File: src/rtl/cube_input_ctrl.sv
// Cube colour-entry controller: 54-facelet store, cursor/face editing, valid/ready state dump.
// Optional cursor blink divider is built only when CURSOR_BLINK_EN is defined.
module cube_input_ctrl #(
  parameter int BLINK_DIV = 12_500_000
) (
  input  logic        clock,
  input  logic        reset,
  input  logic        btn_up,
  input  logic        btn_down,
  input  logic        btn_left,
  input  logic        btn_right,
  input  logic        btn_select,
  input  logic        btn_face,
  input  logic        dump_req,
  output logic [2:0]  face_idx,
  output logic [1:0]  cursor_row,
  output logic [1:0]  cursor_col,
  output logic        cursor_blink,
  output logic [26:0] face_colours,
  output logic        dump_valid,
  input  logic        dump_ready,
  output logic [2:0]  dump_data,
  output logic        dump_last,
  output logic        busy
);

  // Dump stream: a beat transfers on a rising edge where dump_valid && dump_ready;
  // dump_data/dump_last are a pure function of the beat index, so they hold while stalled.

  typedef enum logic {EDIT = 1'b0, DUMP = 1'b1} stateT;

  stateT      state, stateNext;
  logic [2:0] cells [54];
  logic [2:0] faceIdx;
  logic [1:0] curRow, curCol;
  logic [5:0] dumpIdx;
  logic [5:0] editIdx, faceBase;
  logic       doSelect, doFace, doUp, doDown, doLeft, doRight, beatDone;

  always_ff @(posedge clock) begin
    if (reset) state <= EDIT;
    else       state <= stateNext;
  end

  // One action per cycle; a select on the centre still wins priority but does nothing.
  always_comb begin
    stateNext = state;
    doSelect  = 1'b0;
    doFace    = 1'b0;
    doUp      = 1'b0;
    doDown    = 1'b0;
    doLeft    = 1'b0;
    doRight   = 1'b0;
    beatDone  = 1'b0;
    case (state)
      EDIT: begin
        if (dump_req)        stateNext = DUMP;
        else if (btn_select) doSelect  = !(curRow == 2'd1 && curCol == 2'd1);
        else if (btn_face)   doFace    = 1'b1;
        else if (btn_up)     doUp      = 1'b1;
        else if (btn_down)   doDown    = 1'b1;
        else if (btn_left)   doLeft    = 1'b1;
        else if (btn_right)  doRight   = 1'b1;
      end
      DUMP: begin
        beatDone = dump_ready;
        if (dump_ready && dumpIdx == 6'd53) stateNext = EDIT;
      end
      default: stateNext = EDIT;
    endcase
  end

  assign faceBase = 6'(faceIdx) * 6'd9;
  assign editIdx  = faceBase + 6'(curRow) * 6'd3 + 6'(curCol);

  always_ff @(posedge clock) begin
    if (reset) begin
      faceIdx <= 3'd0;
      curRow  <= 2'd0;
      curCol  <= 2'd0;
      dumpIdx <= 6'd0;
      for (int i = 0; i < 54; i++) cells[i] <= 3'(i / 9 + 1);
    end else begin
      if (doSelect)
        cells[editIdx] <= (cells[editIdx] == 3'd6) ? 3'd1 : cells[editIdx] + 3'd1;
      if (doFace)  faceIdx <= (faceIdx == 3'd5) ? 3'd0 : faceIdx + 3'd1;
      if (doUp)    curRow  <= (curRow == 2'd0) ? 2'd2 : curRow - 2'd1;
      if (doDown)  curRow  <= (curRow == 2'd2) ? 2'd0 : curRow + 2'd1;
      if (doLeft)  curCol  <= (curCol == 2'd0) ? 2'd2 : curCol - 2'd1;
      if (doRight) curCol  <= (curCol == 2'd2) ? 2'd0 : curCol + 2'd1;
      if (state == EDIT)  dumpIdx <= 6'd0;
      else if (beatDone)  dumpIdx <= (dumpIdx == 6'd53) ? 6'd0 : dumpIdx + 6'd1;
    end
  end

  always_comb begin
    face_colours = '0;
    for (int k = 0; k < 9; k++) face_colours[3*k +: 3] = cells[faceBase + 6'(k)];
  end

  assign face_idx   = faceIdx;
  assign cursor_row = curRow;
  assign cursor_col = curCol;
  assign busy       = (state == DUMP);
  assign dump_valid = (state == DUMP);
  assign dump_data  = (state == DUMP) ? cells[dumpIdx] : 3'd0;
  assign dump_last  = (state == DUMP) && (dumpIdx == 6'd53);

`ifdef CURSOR_BLINK_EN
  localparam int CntW = (BLINK_DIV > 1) ? $clog2(BLINK_DIV) : 1;

  logic [CntW-1:0] blinkCnt;
  logic            blinkOn;

  // Any cursor/face movement restarts the period with the highlight on.
  always_ff @(posedge clock) begin
    if (reset || state == DUMP || doFace || doUp || doDown || doLeft || doRight) begin
      blinkCnt <= '0;
      blinkOn  <= 1'b1;
    end else if (blinkCnt == CntW'(BLINK_DIV - 1)) begin
      blinkCnt <= '0;
      blinkOn  <= ~blinkOn;
    end else begin
      blinkCnt <= blinkCnt + 1'b1;
    end
  end

  assign cursor_blink = blinkOn;
`else
  // Steady highlight; the divider parameter is kept in the interface for the blink build.
  assign cursor_blink = 1'b1 | (BLINK_DIV == 0);
`endif

endmodule

File: config.mk
export PLATFORM = asap7
export DESIGN_NAME = cube_input_ctrl
export DESIGN_NICKNAME = d
export VERILOG_FILES = /design/src/rtl/cube_input_ctrl.sv
export SDC_FILE = /design/constraint.sdc
export NUM_CORES = 1
export LEC_CHECK = 0
export BUFFER_PORTS_ARGS = -buffer_cell BUFx2_ASAP7_75t_R
export CORE_MARGIN = 1.5
export CORE_UTILIZATION = 28
export CORNER = TC
export CTS_BUF_LIST = BUFx8_ASAP7_75t_R BUFx16f_ASAP7_75t_R
export DETAILED_ROUTE_END_ITERATION = 10
export PLACE_DENSITY = 0.53
export SYNTH_ARGS = -nofsm -noshare
export SYNTH_HDL_FRONTEND = slang
export SYNTH_SLANG_ARGS = --single-unit
File: constraint.sdc
# times in ps, capacitances in fF
create_clock -name clock -period 810 [get_ports clock]
set_input_delay 121.5 -clock clock [delete_from_list [all_inputs] [get_ports clock]]
set_output_delay 121.5 -clock clock [all_outputs]
set_load 2 [all_outputs]
File: asap7_excerpts/config.mk
# Excerpt of asap7/config.mk
# A value set with ?= is a default, which the design's own settings replace.
export DONT_USE_CELLS          = *x1p*_ASAP7* *xp*_ASAP7*
export DONT_USE_CELLS          += SDF* ICG*
export MIN_ROUTING_LAYER       ?= M2
export MIN_CLK_ROUTING_LAYER   ?= M4
export MAX_ROUTING_LAYER       ?= M7
File: asap7_excerpts/tech.lef
# Excerpt of asap7/lef/asap7_tech_1x_201209.lef
LAYER M2
  TYPE ROUTING ;
  DIRECTION HORIZONTAL ;
  WIDTH 0.018 ;
  PITCH 0.045 0.036 ;
END M2
LAYER M3
  TYPE ROUTING ;
  DIRECTION VERTICAL ;
  PITCH 0.036 ;
  WIDTH 0.018 ;
END M3
LAYER M4
  TYPE ROUTING ;
  DIRECTION HORIZONTAL ;
  PITCH 0.048 ;
  WIDTH 0.024 ;
END M4
LAYER M5
  TYPE ROUTING ;
  DIRECTION VERTICAL ;
  PITCH 0.048 ;
  WIDTH 0.024 ;
END M5
LAYER M6
  TYPE ROUTING ;
  DIRECTION HORIZONTAL ;
  PITCH 0.064 ;
  WIDTH 0.032 ;
END M6
LAYER M7
  TYPE ROUTING ;
  DIRECTION VERTICAL ;
  PITCH 0.064 ;
  WIDTH 0.032 ;
  TYPE ROUTING ;
  DIRECTION VERTICAL ;
END M7
# Excerpt of asap7/lef/asap7sc7p5t_28_R_1x_220121a.lef
SITE asap7sc7p5t
  CLASS CORE ;
  SIZE 0.054 BY 0.270 ;
END asap7sc7p5t
File: asap7_excerpts/setRC.tcl
# Excerpt of asap7/setRC.tcl
# kohm/um and fF/um, for estimates until the routed wires are extracted.
set_layer_rc -layer M2 -resistance 4.62311E-02 -capacitance 1.84542E-01
set_layer_rc -layer M3 -resistance 3.63251E-02 -capacitance 1.53955E-01
set_layer_rc -layer M4 -resistance 2.03083E-02 -capacitance 1.89434E-01
set_layer_rc -layer M5 -resistance 1.93005E-02 -capacitance 1.71593E-01
set_layer_rc -layer M6 -resistance 1.18619E-02 -capacitance 1.76146E-01
set_layer_rc -layer M7 -resistance 1.25311E-02 -capacitance 1.47030E-01
set_wire_rc -signal -resistance 3.23151E-02 -capacitance 1.73323E-01
set_wire_rc -clock -resistance 5.13971E-02 -capacitance 1.44549E-01
File: asap7_excerpts/cells.lib
/* Excerpt of the cell library that the flow read, with its values unchanged. It holds, for a
   selection of cell families, the type with the most instances after synthesis of the first run.
   Some cells of the worst setup path after layout of the first run are included. Some of that
   path's arcs have their delay table, with only the index points near the path's slews and loads.
   Further tables are examples, with their first few index points only. Units and nominal
   conditions, the same in each file, are given once. Everything else is left out. */
/* asap7/lib/NLDM/asap7sc7p5t_AO_RVT_TT_nldm_211120.lib.gz */
library (asap7sc7p5t_AO_RVT_TT_nldm_211120) {
  delay_model : table_lookup;
  capacitive_load_unit (1,ff);
  leakage_power_unit : "1pW";
  time_unit : "1ps";
  voltage_unit : "1V";
  nom_temperature : 25;
  nom_voltage : 0.7;
  operating_conditions (PVT_0P7V_25C) {
    process : 1;
    temperature : 25;
    voltage : 0.7;
  }
  power_lut_template (power_template_7x7_x1) {
    variable_1 : input_transition_time;
    variable_2 : total_output_net_capacitance;
  }
  cell (AO21x1_ASAP7_75t_R) {
    area : 0.08748;
    leakage_power () {
      value : 121.333;
    }
    pin (Y) {
      direction : output;
      function : "(A1 * A2) + (B)";
      internal_power () {
        related_pin : "B";
        when : "(!A1 * !A2)";
        rise_power (power_template_7x7_x1) {
          index_1 ("5, 10");
          index_2 ("0.72, 1.44");
          values ( \
            "0.101072, 0.105126", \
            "0.096912, 0.100737" \
          );
        }
      }
    }
    pin (A1) {
      direction : input;
      capacitance : 0.556025;
    }
    pin (A2) {
      direction : input;
      capacitance : 0.57002;
    }
    pin (B) {
      direction : input;
      capacitance : 0.570737;
    }
  }
}
/* asap7/lib/NLDM/asap7sc7p5t_INVBUF_RVT_TT_nldm_220122.lib.gz */
library (asap7sc7p5t_INVBUF_RVT_TT_nldm_211120) {
  lu_table_template (delay_template_7x7_x1) {
    variable_1 : input_net_transition;
    variable_2 : total_output_net_capacitance;
  }
  cell (BUFx2_ASAP7_75t_R) {
    area : 0.0729;
    leakage_power () {
      value : 136.426;
    }
    pin (Y) {
      direction : output;
      function : "A";
    }
    pin (A) {
      direction : input;
      capacitance : 0.534279;
    }
  }
  cell (BUFx6f_ASAP7_75t_R) {
    area : 0.1458;
    pin (Y) {
      direction : output;
      function : "A";
      timing () {
        related_pin : "A";
        timing_sense : positive_unate;
        timing_type : combinational;
        cell_rise (delay_template_7x7_x1) {
          index_1 ("10, 20, 40, 80");
          index_2 ("23.04, 46.08, 92.16");
          values ( \
            "31.0416, 46.5694, 77.4367", \
            "34.3126, 49.7557, 80.5637", \
            "39.4574, 54.9336, 85.8037", \
            "46.4557, 61.9693, 92.7839" \
          );
        }
      }
    }
    pin (A) {
      direction : input;
      capacitance : 1.20287;
    }
  }
  cell (INVx1_ASAP7_75t_R) {
    area : 0.04374;
    pin (Y) {
      direction : output;
      function : "!A";
      timing () {
        related_pin : "A";
        timing_sense : negative_unate;
        timing_type : combinational;
        cell_rise (delay_template_7x7_x1) {
          index_1 ("10, 20, 40");
          index_2 ("0.72, 1.44, 2.88");
          values ( \
            "8.69936, 11.6159, 17.3129", \
            "11.5932, 15.2686, 21.1646", \
            "15.6899, 20.6986, 28.2361" \
          );
        }
      }
    }
    pin (A) {
      direction : input;
      capacitance : 0.619928;
    }
  }
}
/* asap7/lib/NLDM/asap7sc7p5t_OA_RVT_TT_nldm_211120.lib.gz */
library (asap7sc7p5t_OA_RVT_TT_nldm_211120) {
  cell (OA21x2_ASAP7_75t_R) {
    area : 0.10206;
    leakage_power () {
      value : 177.822;
    }
    pin (Y) {
      direction : output;
      function : "(A1 * B) + (A2 * B)";
    }
    pin (A1) {
      direction : input;
      capacitance : 0.554684;
    }
    pin (A2) {
      direction : input;
      capacitance : 0.584891;
    }
    pin (B) {
      direction : input;
      capacitance : 0.572654;
    }
  }
}
/* asap7/lib/NLDM/asap7sc7p5t_SEQ_RVT_TT_nldm_220123.lib */
library (asap7sc7p5t_SEQ_RVT_TT_nldm_220123) {
  lu_table_template (delay_template_7x7) {
    variable_1 : input_net_transition;
    variable_2 : total_output_net_capacitance;
  }
  power_lut_template (passive_power_template_7x1) {
    variable_1 : input_transition_time;
  }
  cell (DFFHQNx1_ASAP7_75t_R) {
    area : 0.2916;
    leakage_power () {
      value : 229.737;
    }
    pin (QN) {
      direction : output;
      function : "IQN";
      timing () {
        related_pin : "CLK";
        timing_sense : non_unate;
        timing_type : rising_edge;
        cell_fall (delay_template_7x7) {
          index_1 ("10, 20");
          index_2 ("1.44, 2.88");
          values ( \
            "52.3665, 60.6831", \
            "55.6394, 63.9543" \
          );
        }
      }
    }
    pin (CLK) {
      direction : input;
      capacitance : 0.474736;
      internal_power () {
        when : "(!D * !QN)";
        fall_power (passive_power_template_7x1) {
          index_1 ("5, 10, 20");
          values ( \
            "0.573837, 0.570405, 0.564506" \
          );
        }
      }
    }
    pin (D) {
      direction : input;
      capacitance : 0.558822;
    }
    ff (IQN,IQNN) {
      clocked_on : "CLK";
      next_state : "!D";
    }
  }
}
/* asap7/lib/NLDM/asap7sc7p5t_SIMPLE_RVT_TT_nldm_211120.lib.gz */
library (asap7sc7p5t_SIMPLE_RVT_TT_nldm_211120) {
  lu_table_template (delay_template_7x7_x1) {
    variable_1 : input_net_transition;
    variable_2 : total_output_net_capacitance;
  }
  cell (OR3x1_ASAP7_75t_R) {
    area : 0.08748;
    leakage_power () {
      value : 98.7865;
    }
    pin (Y) {
      direction : output;
      function : "(A) + (B) + (C)";
    }
    pin (A) {
      direction : input;
      capacitance : 0.591509;
    }
    pin (B) {
      direction : input;
      capacitance : 0.553062;
    }
    pin (C) {
      direction : input;
      capacitance : 0.553348;
    }
  }
  cell (OR4x1_ASAP7_75t_R) {
    area : 0.10206;
    pin (Y) {
      direction : output;
      function : "(A) + (B) + (C) + (D)";
      timing () {
        related_pin : "A";
        timing_sense : positive_unate;
        timing_type : combinational;
        cell_fall (delay_template_7x7_x1) {
          index_1 ("10, 20, 40");
          index_2 ("0.72, 1.44, 2.88, 5.76");
          values ( \
            "32.5444, 36.6141, 43.2247, 54.2586", \
            "34.8746, 38.9533, 45.5377, 56.5837", \
            "40.6072, 44.657, 51.1899, 62.2446" \
          );
        }
      }
    }
    pin (A) {
      direction : input;
      capacitance : 0.596175;
    }
    pin (B) {
      direction : input;
      capacitance : 0.551855;
    }
    pin (C) {
      direction : input;
      capacitance : 0.547777;
    }
    pin (D) {
      direction : input;
      capacitance : 0.567232;
    }
  }
}
-- The excerpt's cells in the synthesized netlist of the first run
- cells by type (cell type ; count ; area of all instances (µm²)):
    AO21x1 ; 393 ; 34.380
    OA21x2 ; 244 ; 24.903
    BUFx2 ; 227 ; 16.548
    DFFHQNx1 ; 194 ; 56.570
    OR3x1 ; 180 ; 15.746
    INVx1 ; 150 ; 6.561
    OR4x1 ; 52 ; 5.307
    BUFx6f ; 8 ; 1.166
    other types (42) ; 1082 ; 119.629
    all cells ; 2530 ; 280.811

-- Cell delays on the worst setup path of the routed design of the first run
Loads are pin plus wire capacitance. Wire resistance can move a delay away from a plain table lookup.
- kind: flip-flop to flip-flop
- launch clock arrival: 86.7 ps
- arc by arc (cell type ; timing arc ; transitions ; wire delay to the input (ps) ; input slew (ps) ; output load (fF) ; cell delay (ps) ; arrival at the output (ps)):
    DFFHQNx1 ; CLK->QN ; rise->fall ; 0.0 ; 15.0 ; 2.15 ; 58.0 ; 144.7
    INVx1 ; A->Y ; fall->rise ; 0.0 ; 30.6 ; 2.28 ; 22.0 ; 166.8
    FAx1 ; CI->SN ; rise->rise ; 0.2 ; 27.5 ; 1.59 ; 56.6 ; 223.5
    FAx1 ; CI->CON ; rise->fall ; 0.1 ; 57.0 ; 3.01 ; 43.9 ; 267.6
    FAx1 ; CON->SN ; fall->rise ; 0.0 ; 56.4 ; 1.31 ; 29.9 ; 297.5
    INVx1 ; A->Y ; rise->fall ; 0.1 ; 54.9 ; 1.39 ; 19.6 ; 317.2
    OR3x1 ; A->Y ; fall->fall ; 0.1 ; 22.0 ; 2.25 ; 37.1 ; 354.3
    FAx1 ; CI->SN ; fall->rise ; 0.2 ; 23.5 ; 0.81 ; 41.3 ; 395.8
    BUFx3 ; A->Y ; rise->rise ; 0.1 ; 40.3 ; 2.66 ; 27.5 ; 423.4
    BUFx6f ; A->Y ; rise->rise ; 0.6 ; 13.5 ; 25.21 ; 30.9 ; 454.8
    OR2x2 ; B->Y ; rise->rise ; 2.2 ; 45.7 ; 8.25 ; 43.7 ; 500.7
    AO21x1 ; B->Y ; rise->rise ; 0.5 ; 44.5 ; 2.96 ; 32.6 ; 533.9
    NAND2x1 ; A->Y ; rise->fall ; 0.2 ; 31.6 ; 2.25 ; 17.6 ; 551.7
    OA211x2 ; B->Y ; fall->fall ; 0.3 ; 20.3 ; 0.61 ; 37.9 ; 590.0
    OR4x1 ; C->Y ; fall->fall ; 0.0 ; 12.6 ; 0.54 ; 36.5 ; 626.5
    OA211x2 ; B->Y ; fall->fall ; 0.0 ; 14.7 ; 0.95 ; 37.0 ; 663.6
    OR4x1 ; A->Y ; fall->fall ; 0.1 ; 13.6 ; 2.57 ; 42.6 ; 706.2
    BUFx6f ; A->Y ; fall->fall ; 0.2 ; 27.4 ; 22.38 ; 30.1 ; 736.5
    NOR3x2 ; C->Y ; fall->rise ; 1.4 ; 36.0 ; 2.56 ; 21.0 ; 758.9
    BUFx6f ; A->Y ; rise->rise ; 0.2 ; 30.2 ; 30.41 ; 30.5 ; 789.5
    OA21x2 ; A1->Y ; rise->rise ; 24.7 ; 90.2 ; 0.59 ; 38.2 ; 852.4
- data arrival time: 852.4 ps
- data required time: 879.6 ps
- setup slack: 27.2 ps

==> impl_results.md, run 1 <==
- Outcome: finished, final reports clean
- H-tree levels: 4
- Post-DP HPWL: 8400 µm
- Tot GR Track Use: 11.1%
- Antenna viol nets, final: 0
- Reg area: 56.7 µm²
- Largest net degree at the start of global routing: 134
- Grt total ovfl: 0
- Drt total wl: 11600 µm
- Leakage power: 0.324 µW
- Crit path required time: 880 ps
- WP data arrival: 852 ps
- Max Transition Viols Final: 0
- Max-Cap Viols: 0
- Clock sink total: 194
- WHS Path Cells: 3
- Xor and xnor fraction of the mapped netlist area: 1.21%
- Peak supply drop: 0.00173 V
- CP Launch Type: flop
- Multi-input logic area: 195 µm²
- Setup CP Type: reg -> reg
- Final Hold Vio Count: 0
- Setup TNS: 0 ps
- Unrepaired setup endpoints after global routing: no
- Clock-pin slew on the worst setup and hold paths: 15 ps
- Gpl congestion: 0.673
- Syn. warnings: 2
- Crit end category: flop
- Synth cell types: 50
- Synth Instances: 2530
- Crit-path max FO: 34
- Main combinational cell family by area after synthesis: compound AO/OA/AOI/OAI gates
- Final-layout fill cell count: 4648
- Final period util: 96.6%
- CTS max path bufs: 2
- Iteration-0 DRC Markers: 729
- DRC: 0
- Fraction of layout cells with a size suffix above 1: 34.3%
- Mapped cell area: 281 µm²
- Critical R2R Launch: cursor_col[1]$_SDFFE_PP0P_
- Nets: 2434
- DR WL/cell: 4.26 µm
- Ant diodes: 0
- Worst Hold Path EP: busy$_SDFF_PP0_
- HP Start: dump_req
- Vias after detailed routing: 26557
- Port Buffers: 49
- Hold Crit Class: in -> reg
- Die Wd: 34.7 µm
- Adder-cell share of the synthesized area: 0.312%
- Mapped Avg Cell Area: 0.111 µm²
- Async SR Flop Fraction: 0%
- Simple-Gate Fraction of Synth Area: 26.5%
- Initial core utilization: 28.3%
- Critical R2R Capture: cells[25][1]$_SDFFCE_PN1P_
- Syn nets: 2543
- Register area share after synthesis: 20.1%
- Achievable clock frequency: 1280 MHz
- Rel. slew slack: 11.8%
- IO Count: 51
- Power Dens Cells: 2620 mW/mm²
- Core Util, Final: 29.1%
- Clock root cell: BUFx8
- CTS tree: built
- Power, Total: 757 µW
- Reg2Reg Setup Slack: 27 ps
- Setup violations, final: 0
- Drt pass-1 iters: 6
- Die Span Y: 34.7 µm
- Worst-margin pin slew: 282 ps
- Clk Latency, worst-skew pair: 94 ps
- Core area: 991 µm²
- Worst R2R Path Depth: 19
- First-pass GRT wire length: 15600 µm
- Seq cells post-synth: 194
- Main flop type after synthesis: DFFHQNx1
- Core Rows: 116
- Full die area: 0.00120 mm²
- Compound-gate portion of the synthesized area: 41.5%
- P&R area growth vs syn: 2.81%
- Clock period minus worst slack: 783 ps
- Worst Skew: 16.2 ps
- Vias in the first global route: 21116
- Post-detailed-route via-to-cell ratio: 9.75
- Total clock buffers created by CTS: 17
-- cell usage after synthesis (3+ instances only) --
master,count,area [µm²]
AND2x2,143,12.5
OA31x2,5,1.09
OA33x2,3,0.437
OR2x2,28,2.45
AOI21x1,33,3.85
AO22x1,10,1.31
XNOR2x2,15,2.41
OA22x2,25,3.65
NAND2x1,179,15.7
FAx1,3,0.612
BUFx6f,8,1.17
OA222x2,19,3.32
OR3x1,180,15.7
DFFHQNx1,194,56.6
INVx2,3,0.175
AO221x1,30,4.37
AND5x1,7,0.816
BUFx3,21,1.84
OAI22x1,19,2.77
NOR2x1,48,4.20
OR5x1,8,0.933
AOI221x1,3,0.612
AND3x1,109,9.54
AOI22x1,9,1.31
BUFx2,227,16.5
AND4x1,33,3.37
BUFx12f,8,2.10
OA21x2,244,24.9
NAND3x1,16,2.57
BUFx4f,5,0.583
AOI211x1,12,2.10
XOR2x2,4,0.642
AO222x2,4,0.700
AO211x2,3,0.700
AO32x1,27,3.15
INVx1,150,6.56
AO21x1,393,34.4
OAI21x1,89,10.4
OA211x2,147,17.1
OR4x1,52,5.31
-- sequential cells by signal, summed over array words and instances (netlist names), named ones only --
| name | count |
|---|---|
| cells | 174 |
| cursor_col | 2 |
| dumpIdx | 6 |
| busy | 1 |
| face_idx | 3 |
| cursor_row | 2 |
-- metal layers --
metal  vias up  global-route usage [%]  wire length [µm]  share of wire (%)
M2       14456                    24.1              3940                 34
M6           4                   0.301                51               0.44
M1        8985                       -                 -                  -
M4         304                    6.43              1950                 17
M7           -                   0.111                13               0.11
M5          22                    2.61               390                3.4
M3        2786                    21.2              5280                 45
-- worst max-delay path by stage --
stage	cells past startpoint	startpoint	to	slack [ps]
after global routing	19	cursor_col[1]$_SDFFE_PP0P_	cells[29][1]$_SDFFCE_PN0P_	2
after floorplan	20	cursor_row[0]$_SDFFE_PP0P_	cells[44][2]$_SDFFCE_PN1P_	-45
after global placement	18	cursor_col[1]$_SDFFE_PP0P_	cells[60][1]$_DFFE_PP_	4
after CTS	19	cursor_col[1]$_SDFFE_PP0P_	cells[25][1]$_SDFFCE_PN1P_	21
final	19	cursor_col[1]$_SDFFE_PP0P_	cells[25][1]$_SDFFCE_PN1P_	27
after detailed placement	18	cursor_col[1]$_SDFFE_PP0P_	cells[60][1]$_DFFE_PP_	-2
-- cells by family after synthesis --
kind of cell               after synthesis
DFF                                    194
and+or+nand+nor                        810
buffers and inverters                  422
adders and majority gates                5
other                                    1
AOI/OAI and AO/OA                     1077
xor gates and xnor gates                21
-- repair_timing --
action / in CTS / in global routing
setup buffers: 1 / 1
gates resized for setup: 0 / 4
endpoints found under the setup margin: 34 / 54
pin swaps: 1 / 1
hold endpoints to repair: 0 / 0
hold buffers: 0 / 0
-- worst max-delay path, stage by stage, from the launching register on --
cell and delay (ps):
DFFHQNx1 58, INVx1 22, FAx1 57, FAx1 74
INVx1 20, OR3x1 37, FAx1 41, BUFx3 28
BUFx6f 31, OR2x2 44, AO21x1 33, NAND2x1 18
OA211x2 38, OR4x1 37, OA211x2 37, OR4x1 43
BUFx6f 30, NOR3x2 21, BUFx6f 30, OA21x2 38
-- where the power goes --
group / internal [µW] / total, µW / leakage [µW] / switching (µW)
clock network: 161 / 305 / 0.0110 / 144
logic: 57.2 / 164 / 0.271 / 107
registers: 285 / 288 / 0.0422 / 2.70
total: 503 / 757 / 0.324 / 254
-- through the flow --
| step | setup WS (ps) | instance area (µm²) | cells | hold slack [ps] |
|---|---|---|---|---|
| after floorplan | -45.0 | 281 | 2530 | 64.6 |
| after global routing | 1.79 | 289 | 2725 | 54.0 |
| final | 27.2 | 289 | 2725 | 58.6 |
| after global placement | 3.72 | 280 | 2691 | 68.5 |
| after CTS | 21.5 | 289 | 2724 | 48.0 |
| after detailed placement | -1.95 | 280 | 2691 | 68.0 |
-- layout by cell type, fill, tap and decap left out, types with 19 or more instances in the layout --
cell	instances
NOR2x1	48
OA22x2	25
AO21x1	393
OR4x1	52
BUFx3	69
OA21x2	244
AND2x2	143
NAND2x1	178
OR3x1	180
AND4x1	33
INVx1	146
OAI21x1	89
OA222x2	19
BUFx2	48
DFFHQNx1	190
AO32x1	27
BUFx6f	21
OAI22x1	19
OA211x2	147
OR2x2	28
AO221x1	30
AOI21x1	33
AND3x1	109
-- layout make-up --
type / instances / area share [%]
Clock inverter: 14 / 0.899
Clock buffer: 18 / 1.95
Tap cell: 291 / 2.94
Inverter: 153 / 2.38
Tie cell: 1 / 0.0151
Sequential cell: 194 / 19.6
Timing Repair Buffer: 141 / 4.54
Multi-Input combinational cell: 1913 / 67.6
Note: power is estimated with default switching activity, not from simulation.
==> inputs of run 2 (changes only) <==
--- a/config.mk
+++ b/config.mk
@@ -6,12 +6,14 @@
 export NUM_CORES = 1
 export LEC_CHECK = 0
 export BUFFER_PORTS_ARGS = -buffer_cell BUFx2_ASAP7_75t_R
+export CELL_PAD_IN_SITES_DETAIL_PLACEMENT = 1
+export CELL_PAD_IN_SITES_GLOBAL_PLACEMENT = 2
 export CORE_MARGIN = 1.5
 export CORE_UTILIZATION = 28
 export CORNER = TC
 export CTS_BUF_LIST = BUFx8_ASAP7_75t_R BUFx16f_ASAP7_75t_R
 export DETAILED_ROUTE_END_ITERATION = 10
-export PLACE_DENSITY = 0.53
+export PLACE_DENSITY = 0.7
 export SYNTH_ARGS = -nofsm -noshare
 export SYNTH_HDL_FRONTEND = slang
 export SYNTH_SLANG_ARGS = --single-unit
==> run 2 against run 1 <==
Effect of this change:
- clock-buffer cell count increased by 1
- non-clock buffer count increased by 5
- utilization increased by 0.13 points
- critical path depth decreased by 9
- wire length increased by 7.5%
- sequential power about the same
- maximum frequency decreased by 1.7%
- hold slack improved by 0.10 ps
- worst setup slack got worse by 13 ps
- first-iteration DRC count increased by 15%
- largest power group unchanged
==> impl_results.md, run 2 (same netlist as run 1, synthesis figures left out) <==
- Rel. slew slack: 20.3% (was 11.8%)
- WHS Path Cells: 3 (unchanged)
- Fraction of layout cells with a size suffix above 1: 34.6% (was 34.3%)
- Clock period minus worst slack: 796 ps (was 783 ps)
- Vias after detailed routing: 27185 (was 26557)
- Crit path required time: 689 ps (was 880 ps)
- Unrepaired setup endpoints after global routing: no (unchanged)
- Full die area: 0.00120 mm² (unchanged)
- Achievable clock frequency: 1260 MHz (was 1280 MHz)
- Leakage power: 0.328 µW (was 0.324 µW)
- Power Dens Cells: 2600 mW/mm² (was 2620 mW/mm²)
- IO Count: 51 (unchanged)
- Peak supply drop: 0.00166 V (was 0.00173 V)
- Core Rows: 116 (unchanged)
- Max reg flops: 174 (unchanged)
- Clk Latency, worst-skew pair: 94 ps (about the same)
- Crit end category: output port (was flop)
- Die Wd: 34.7 µm (unchanged)
- Antenna viol nets, final: 0 (unchanged)
- Setup CP Type: reg -> out (was reg -> reg)
- Die Span Y: 34.7 µm (unchanged)
- Reg2Reg Setup Slack: 22 ps (was 27 ps)
- Worst Skew: 13.9 ps (was 16.2 ps)
- Total clock buffers created by CTS: 17 (unchanged)
- CTS tree: built (unchanged)
- Outcome: finished, final reports clean (unchanged)
- DRC: 0 (unchanged)
- Largest Register: cells (unchanged)
- Critical path startpoint: face_idx[1]$_SDFFE_PP0P_ (was cursor_col[1]$_SDFFE_PP0P_)
- Final period util: 98.3% (was 96.6%)
- CTS max path bufs: 2 (unchanged)
- P&R area growth vs syn: 3.27% (was 2.81%)
- Nets: 2439 (was 2434)
- Tot GR Track Use: 11.9% (was 11.1%)
- Port Buffers: 49 (unchanged)
- Crit-path max FO: 55 (was 34)
- Worst-margin pin slew: 255 ps (was 282 ps)
- Ant diodes: 0 (unchanged)
- Iteration-0 DRC Markers: 841 (was 729)
- Clock root cell: BUFx8 (unchanged)
- Drt total wl: 12500 µm (was 11600 µm)
- CP Launch Type: flop (unchanged)
- HP Start: dump_req (unchanged)
- Critical R2R Capture: cells[44][2]$_SDFFCE_PN1P_ (was cells[25][1]$_SDFFCE_PN1P_)
- Post-DP HPWL: 9100 µm (was 8400 µm)
- Post-detailed-route via-to-cell ratio: 9.96 (was 9.75)
- Grt total ovfl: 0 (unchanged)
- Placement Cell Area: 281 µm² (was 280 µm²)
- CTS Hold Bufs: 0 (unchanged)
- Clock-pin slew on the worst setup and hold paths: 15 ps (about the same)
- Placed Instances: 2694 (was 2691)
- First-pass GRT wire length: 16800 µm (was 15600 µm)
- Initial core utilization: 28.3% (unchanged)
- Vias in the first global route: 22781 (was 21116)
- Critical R2R Launch: cursor_row[0]$_SDFFE_PP0P_ (was cursor_col[1]$_SDFFE_PP0P_)
- Finished Layout Cells: 2730 (was 2725)
- Clock sink total: 194 (unchanged)
- Power, Total: 754 µW (was 757 µW)
- Setup violations, final: 0 (unchanged)
- Max-Cap Viols: 0 (unchanged)
- Hold Crit Class: in -> reg (unchanged)
- Drt pass-1 iters: 5 (was 6)
- Highest-count cells in the layout ignoring fill and taps: AO21x1 (393), OA21x2 (244), DFFHQNx1 (190) (unchanged)
- H-tree levels: 4 (unchanged)
- Largest net degree at the start of global routing: 164 (was 134)
- Gpl congestion: 0.693 (was 0.673)
- Final Hold Vio Count: 0 (unchanged)
- Final instance area: 290 µm² (was 289 µm²)
- WP data arrival: 675 ps (was 852 ps)
- Setup TNS: 0 ps (unchanged)
- Commonest non-fill, non-tap cell in the layout: AO21x1 (unchanged)
- DR WL/cell: 4.57 µm (was 4.26 µm)
- Core area: 991 µm² (unchanged)
- Worst R2R Path Depth: 18 (was 19)
- Hold_ws: 58.7 ps (was 58.6 ps)
- Worst Hold Path EP: busy$_SDFF_PP0_ (unchanged)
- Max Transition Viols Final: 0 (unchanged)
## run 2: cell type report
class | count | area [µm²]
inverter | 153 | 6.85
clock inverter | 13 | 2.43
clock buffer | 19 | 5.80
tap | 291 | 8.49
sequential | 194 | 56.7
tie | 1 | 0.0437
timing repair buffer | 146 | 14.3
fill | 5557 | 701
multi-input combinational | 1913 | 195
## run 2: repair_timing
item | 4_1_cts | 5_1_grt
cloned | 0 | 1
pin swaps | 1 | 2
endpoints found under the setup margin | 126 | 110
gates resized for setup | 0 | 6
setup buffers | 1 | 1
## run 2: power breakdown
group | switching, µW | internal (µW)
combinational | 109 | 55.7
clock | 138 | 163
sequential | 2.59 | 285
## run 2: stage by stage
step | setup slack (ps) | utilization [%]
2_1_floorplan | -45.0 | -
3_3_place_gp | -20.2 | 28.3
3_5_place_dp | -26.0 | 28.3
4_1_cts | 17.5 | 29.2
5_1_grt | 1.15 | 29.3
6_report | 13.7 | 29.3
## run 2: worst max-delay path: stages (launching register included)
cell,delay [ps]
DFFHQNx3,71
BUFx6f,37
BUFx3,90
AND2x4,49
XNOR2x2,71
OR3x1,52
OA211x2,41
OR4x1,41
AO22x1,29
OA21x2,18
BUFx2,22
## run 2: worst max path at each step
stage	end	slack (ps)	cells after the start
finish	face_colours[10]	14	10
global route	cells[18][1]$_SDFFCE_PN1P_	1	18
CTS	cells[16][2]$_SDFFCE_PN0P_	18	18
detailed placement	cells[37][1]$_SDFFCE_PN0P_	-26	17
global placement	cells[45][1]$_SDFFCE_PN1P_	-20	17
floorplan	cells[44][2]$_SDFFCE_PN1P_	-45	20
## run 2: routing by layer
layer | share of wire [%] | wire, µm | GRT usage [%]
M2 | 37 | 4560 | 27.1
M3 | 46 | 5770 | 23.4
M4 | 14 | 1720 | 5.01
M5 | 3.3 | 409 | 2.70
M6 | 0.22 | 27 | 0.153
M7 | 0 | 0 | 0.00463
==> inputs of run 3 (changes only) <==
--- a/config.mk
+++ b/config.mk
@@ -5,7 +5,7 @@
 export SDC_FILE = /design/constraint.sdc
 export NUM_CORES = 1
 export LEC_CHECK = 0
-export BUFFER_PORTS_ARGS = -buffer_cell BUFx2_ASAP7_75t_R
+export BUFFER_PORTS_ARGS = -buffer_cell BUFx4_ASAP7_75t_R
 export CELL_PAD_IN_SITES_DETAIL_PLACEMENT = 1
 export CELL_PAD_IN_SITES_GLOBAL_PLACEMENT = 2
 export CORE_MARGIN = 1.5
@@ -14,6 +14,7 @@
 export CTS_BUF_LIST = BUFx8_ASAP7_75t_R BUFx16f_ASAP7_75t_R
 export DETAILED_ROUTE_END_ITERATION = 10
 export PLACE_DENSITY = 0.7
+export RECOVER_POWER = 25
 export SYNTH_ARGS = -nofsm -noshare
 export SYNTH_HDL_FRONTEND = slang
 export SYNTH_SLANG_ARGS = --single-unit
==> run 3 against run 2 <==
Effect of this change:
- the flow now finishes with violations (max-slew violations)
- maximum frequency is 0.21% higher
- non-clock buffer count is 6 lower
- sequential share of layout area is 0.088 points higher
- worst setup slack better by 1.6 ps
- global-route usage is 0.19 points higher
- first-iteration DRC count is 7.3% lower
- cell count is 0.22% lower
- register-to-register slack worse by 5 ps
- combinational power hardly changed
- hold slack better by 1.7 ps
- design area is 0.47% lower
- clock-buffer cell count is 2 lower
==> impl_results.md, run 3 (same netlist as run 1, synthesis figures left out) <==
- Multi-input logic area: 195 µm² (about the same)
- Placed Instances: 2690 (was 2694)
- HP Start: dump_req (unchanged)
- Post-detailed-route via-to-cell ratio: 9.98 (was 9.96)
- Ant diodes: 0 (unchanged)
- CTS max path bufs: 2 (unchanged)
- First-pass GRT wire length: 17000 µm (was 16800 µm)
- Full die area: 0.00120 mm² (unchanged)
- Total clock buffers created by CTS: 17 (unchanged)
- Critical R2R Launch: cursor_col[1]$_SDFFE_PP0P_ (was cursor_row[0]$_SDFFE_PP0P_)
- Commonest non-fill, non-tap cell in the layout: AO21x1 (unchanged)
- Unrepaired setup endpoints after global routing: no (unchanged)
- Core Rows: 116 (unchanged)
- P&R area growth vs syn: 2.78% (was 3.27%)
- Iteration-0 DRC Markers: 780 (was 841)
- Clock sink total: 194 (unchanged)
- Largest Register: cells (unchanged)
- CTS tree: built (unchanged)
- Clock-pin slew on the worst setup and hold paths: 16 ps (was 15 ps)
- Rel. slew slack: -4.16% (was 20.3%)
- Power, Total: 747 µW (was 754 µW)
- Power Dens Cells: 2590 mW/mm² (was 2600 mW/mm²)
- Initial core utilization: 28.3% (unchanged)
- Fraction of layout cells with a size suffix above 1: 34.2% (was 34.6%)
- Drt pass-1 iters: 5 (unchanged)
- Crit end category: output port (unchanged)
- Clock period minus worst slack: 795 ps (was 796 ps)
- Largest net degree at the start of global routing: 103 (was 164)
- Max Transition Viols Final: 52 (was 0)
- WP data arrival: 673 ps (was 675 ps)
- Core area: 991 µm² (unchanged)
- Achievable clock frequency: 1260 MHz (about the same)
- Final Hold Vio Count: 0 (unchanged)
- IO Count: 51 (unchanged)
- Highest-count cells in the layout ignoring fill and taps: AO21x1 (393), OA21x2 (244), DFFHQNx1 (191) (was AO21x1 (393), OA21x2 (244), DFFHQNx1 (190))
- Reg2Reg Setup Slack: 17 ps (was 22 ps)
- Worst-margin pin slew: 333 ps (was 255 ps)
- DRC: 0 (unchanged)
- Max-Cap Viols: 0 (unchanged)
- Setup CP Type: reg -> out (unchanged)
- Critical R2R Capture: cells[7][2]$_SDFFCE_PN0P_ (was cells[44][2]$_SDFFCE_PN1P_)
- CP Launch Type: flop (unchanged)
- Violated checks: max-slew violations
- DR WL/cell: 4.64 µm (was 4.57 µm)
- Outcome: complete, but fails checks (was finished, final reports clean)
- Dpl ws: 9.05 ps (was -26.0 ps)
- Reg area: 56.7 µm² (about the same)
- Leakage power: 0.326 µW (was 0.328 µW)
- Final setup margin: 15.3 ps (was 13.7 ps)
- Drt total wl: 12600 µm (was 12500 µm)
- H-tree levels: 4 (unchanged)
- Clock root cell: BUFx8 (unchanged)
- Worst Hold Path EP: busy$_SDFF_PP0_ (unchanged)
- Die Span Y: 34.7 µm (unchanged)
- Vias in the first global route: 23242 (was 22781)
- Nets: 2433 (was 2439)
- Final-layout fill cell count: 5489 (was 5557)
- Tot GR Track Use: 12.1% (was 11.9%)
- Post-DP HPWL: 9170 µm (was 9100 µm)
- Clk Latency, worst-skew pair: 96 ps (was 94 ps)
- Peak supply drop: 0.00158 V (was 0.00166 V)
- Die Wd: 34.7 µm (unchanged)
- Setup violations, final: 0 (unchanged)
- Hold Crit Class: in -> reg (unchanged)
- Worst R2R Path Depth: 19 (was 18)
- Final period util: 98.1% (was 98.3%)
- Worst Skew: 18.7 ps (was 13.9 ps)
- Vias after detailed routing: 27197 (was 27185)
- Crit-path max FO: 49 (was 55)
- Grt total ovfl: 0 (unchanged)
- Setup TNS: 0 ps (unchanged)
- Port Buffers: 49 (unchanged)
- WHS Path Cells: 3 (unchanged)
- Max reg flops: 174 (unchanged)
- Antenna viol nets, final: 0 (unchanged)
- Finished Layout Cells: 2724 (was 2730)
- Core Util, Final: 29.1% (was 29.3%)
- Gpl congestion: 0.697 (was 0.693)
- Crit path required time: 689 ps (about the same)
[run 3: worst max path at each step]
| stage | endpoint | cells after the start | slack (ps) |
|---|---|---|---|
| floorplan | cells[44][2]$_SDFFCE_PN1P_ | 20 | -45 |
| global placement | cells[33][1]$_SDFFCE_PN0P_ | 18 | 23 |
| detailed placement | cells[38][1]$_SDFFCE_PN0P_ | 18 | 9 |
| CTS | cells[38][1]$_SDFFCE_PN0P_ | 18 | 0.1 |
| global route | cells[6][2]$_SDFFCE_PN0P_ | 19 | 2 |
| finish | dump_data[0] | 9 | 15 |
[run 3: final cells by class]
class | count | area share, %
Sequential cell | 194 | 19.6
Timing Repair Buffer | 140 | 4.94
Inverter | 153 | 2.36
Tie cell | 1 | 0.0152
Clock inverter | 15 | 0.611
Multi-Input combinational cell | 1913 | 67.7
Clock buffer | 17 | 1.84
Tap cell | 291 | 2.94
[run 3: metal layers]
layer / GRT usage (%) / routed length (µm) / vias up
M1: - / - / 8982
M2: 26.6 / 4390 / 15234
M3: 23.7 / 5880 / 2656
M4: 5.86 / 1920 / 309
M5: 3.00 / 412 / 14
M6: 0.189 / 23 / 2
M7: 0.0648 / 8 / -
[run 3: worst max-delay path, stage by stage (launching register included)]
cell and delay [ps]:
DFFHQNx1 107, BUFx3 66, NAND2x1 130, INVx1 33, AO221x1 37, OA211x2 36
OR3x1 31, OA211x2 37, OA21x2 27, BUFx4 28
[run 3: through the flow]
| stage | hold slack, ps | cell area, µm² |
|---|---|---|
| after floorplan | 64.6 | 281 |
| after global placement | 67.6 | 281 |
| after detailed placement | 67.9 | 281 |
| after CTS | 53.2 | 288 |
| after global routing | 56.0 | 289 |
| final | 60.4 | 289 |
[run 3: where the power goes]
group,switching (µW),total (µW),internal [µW]
clock,141,293,151
combinational,109,166,56.5
sequential,2.66,288,285
[run 3: repair_timing]
action                                  CTS  global route
endpoints found under the hold margin     0             0
resized for setup                         0             7
endpoints found under the setup margin    0           125
hold buffers                              0             0
setup buffers                             0             1
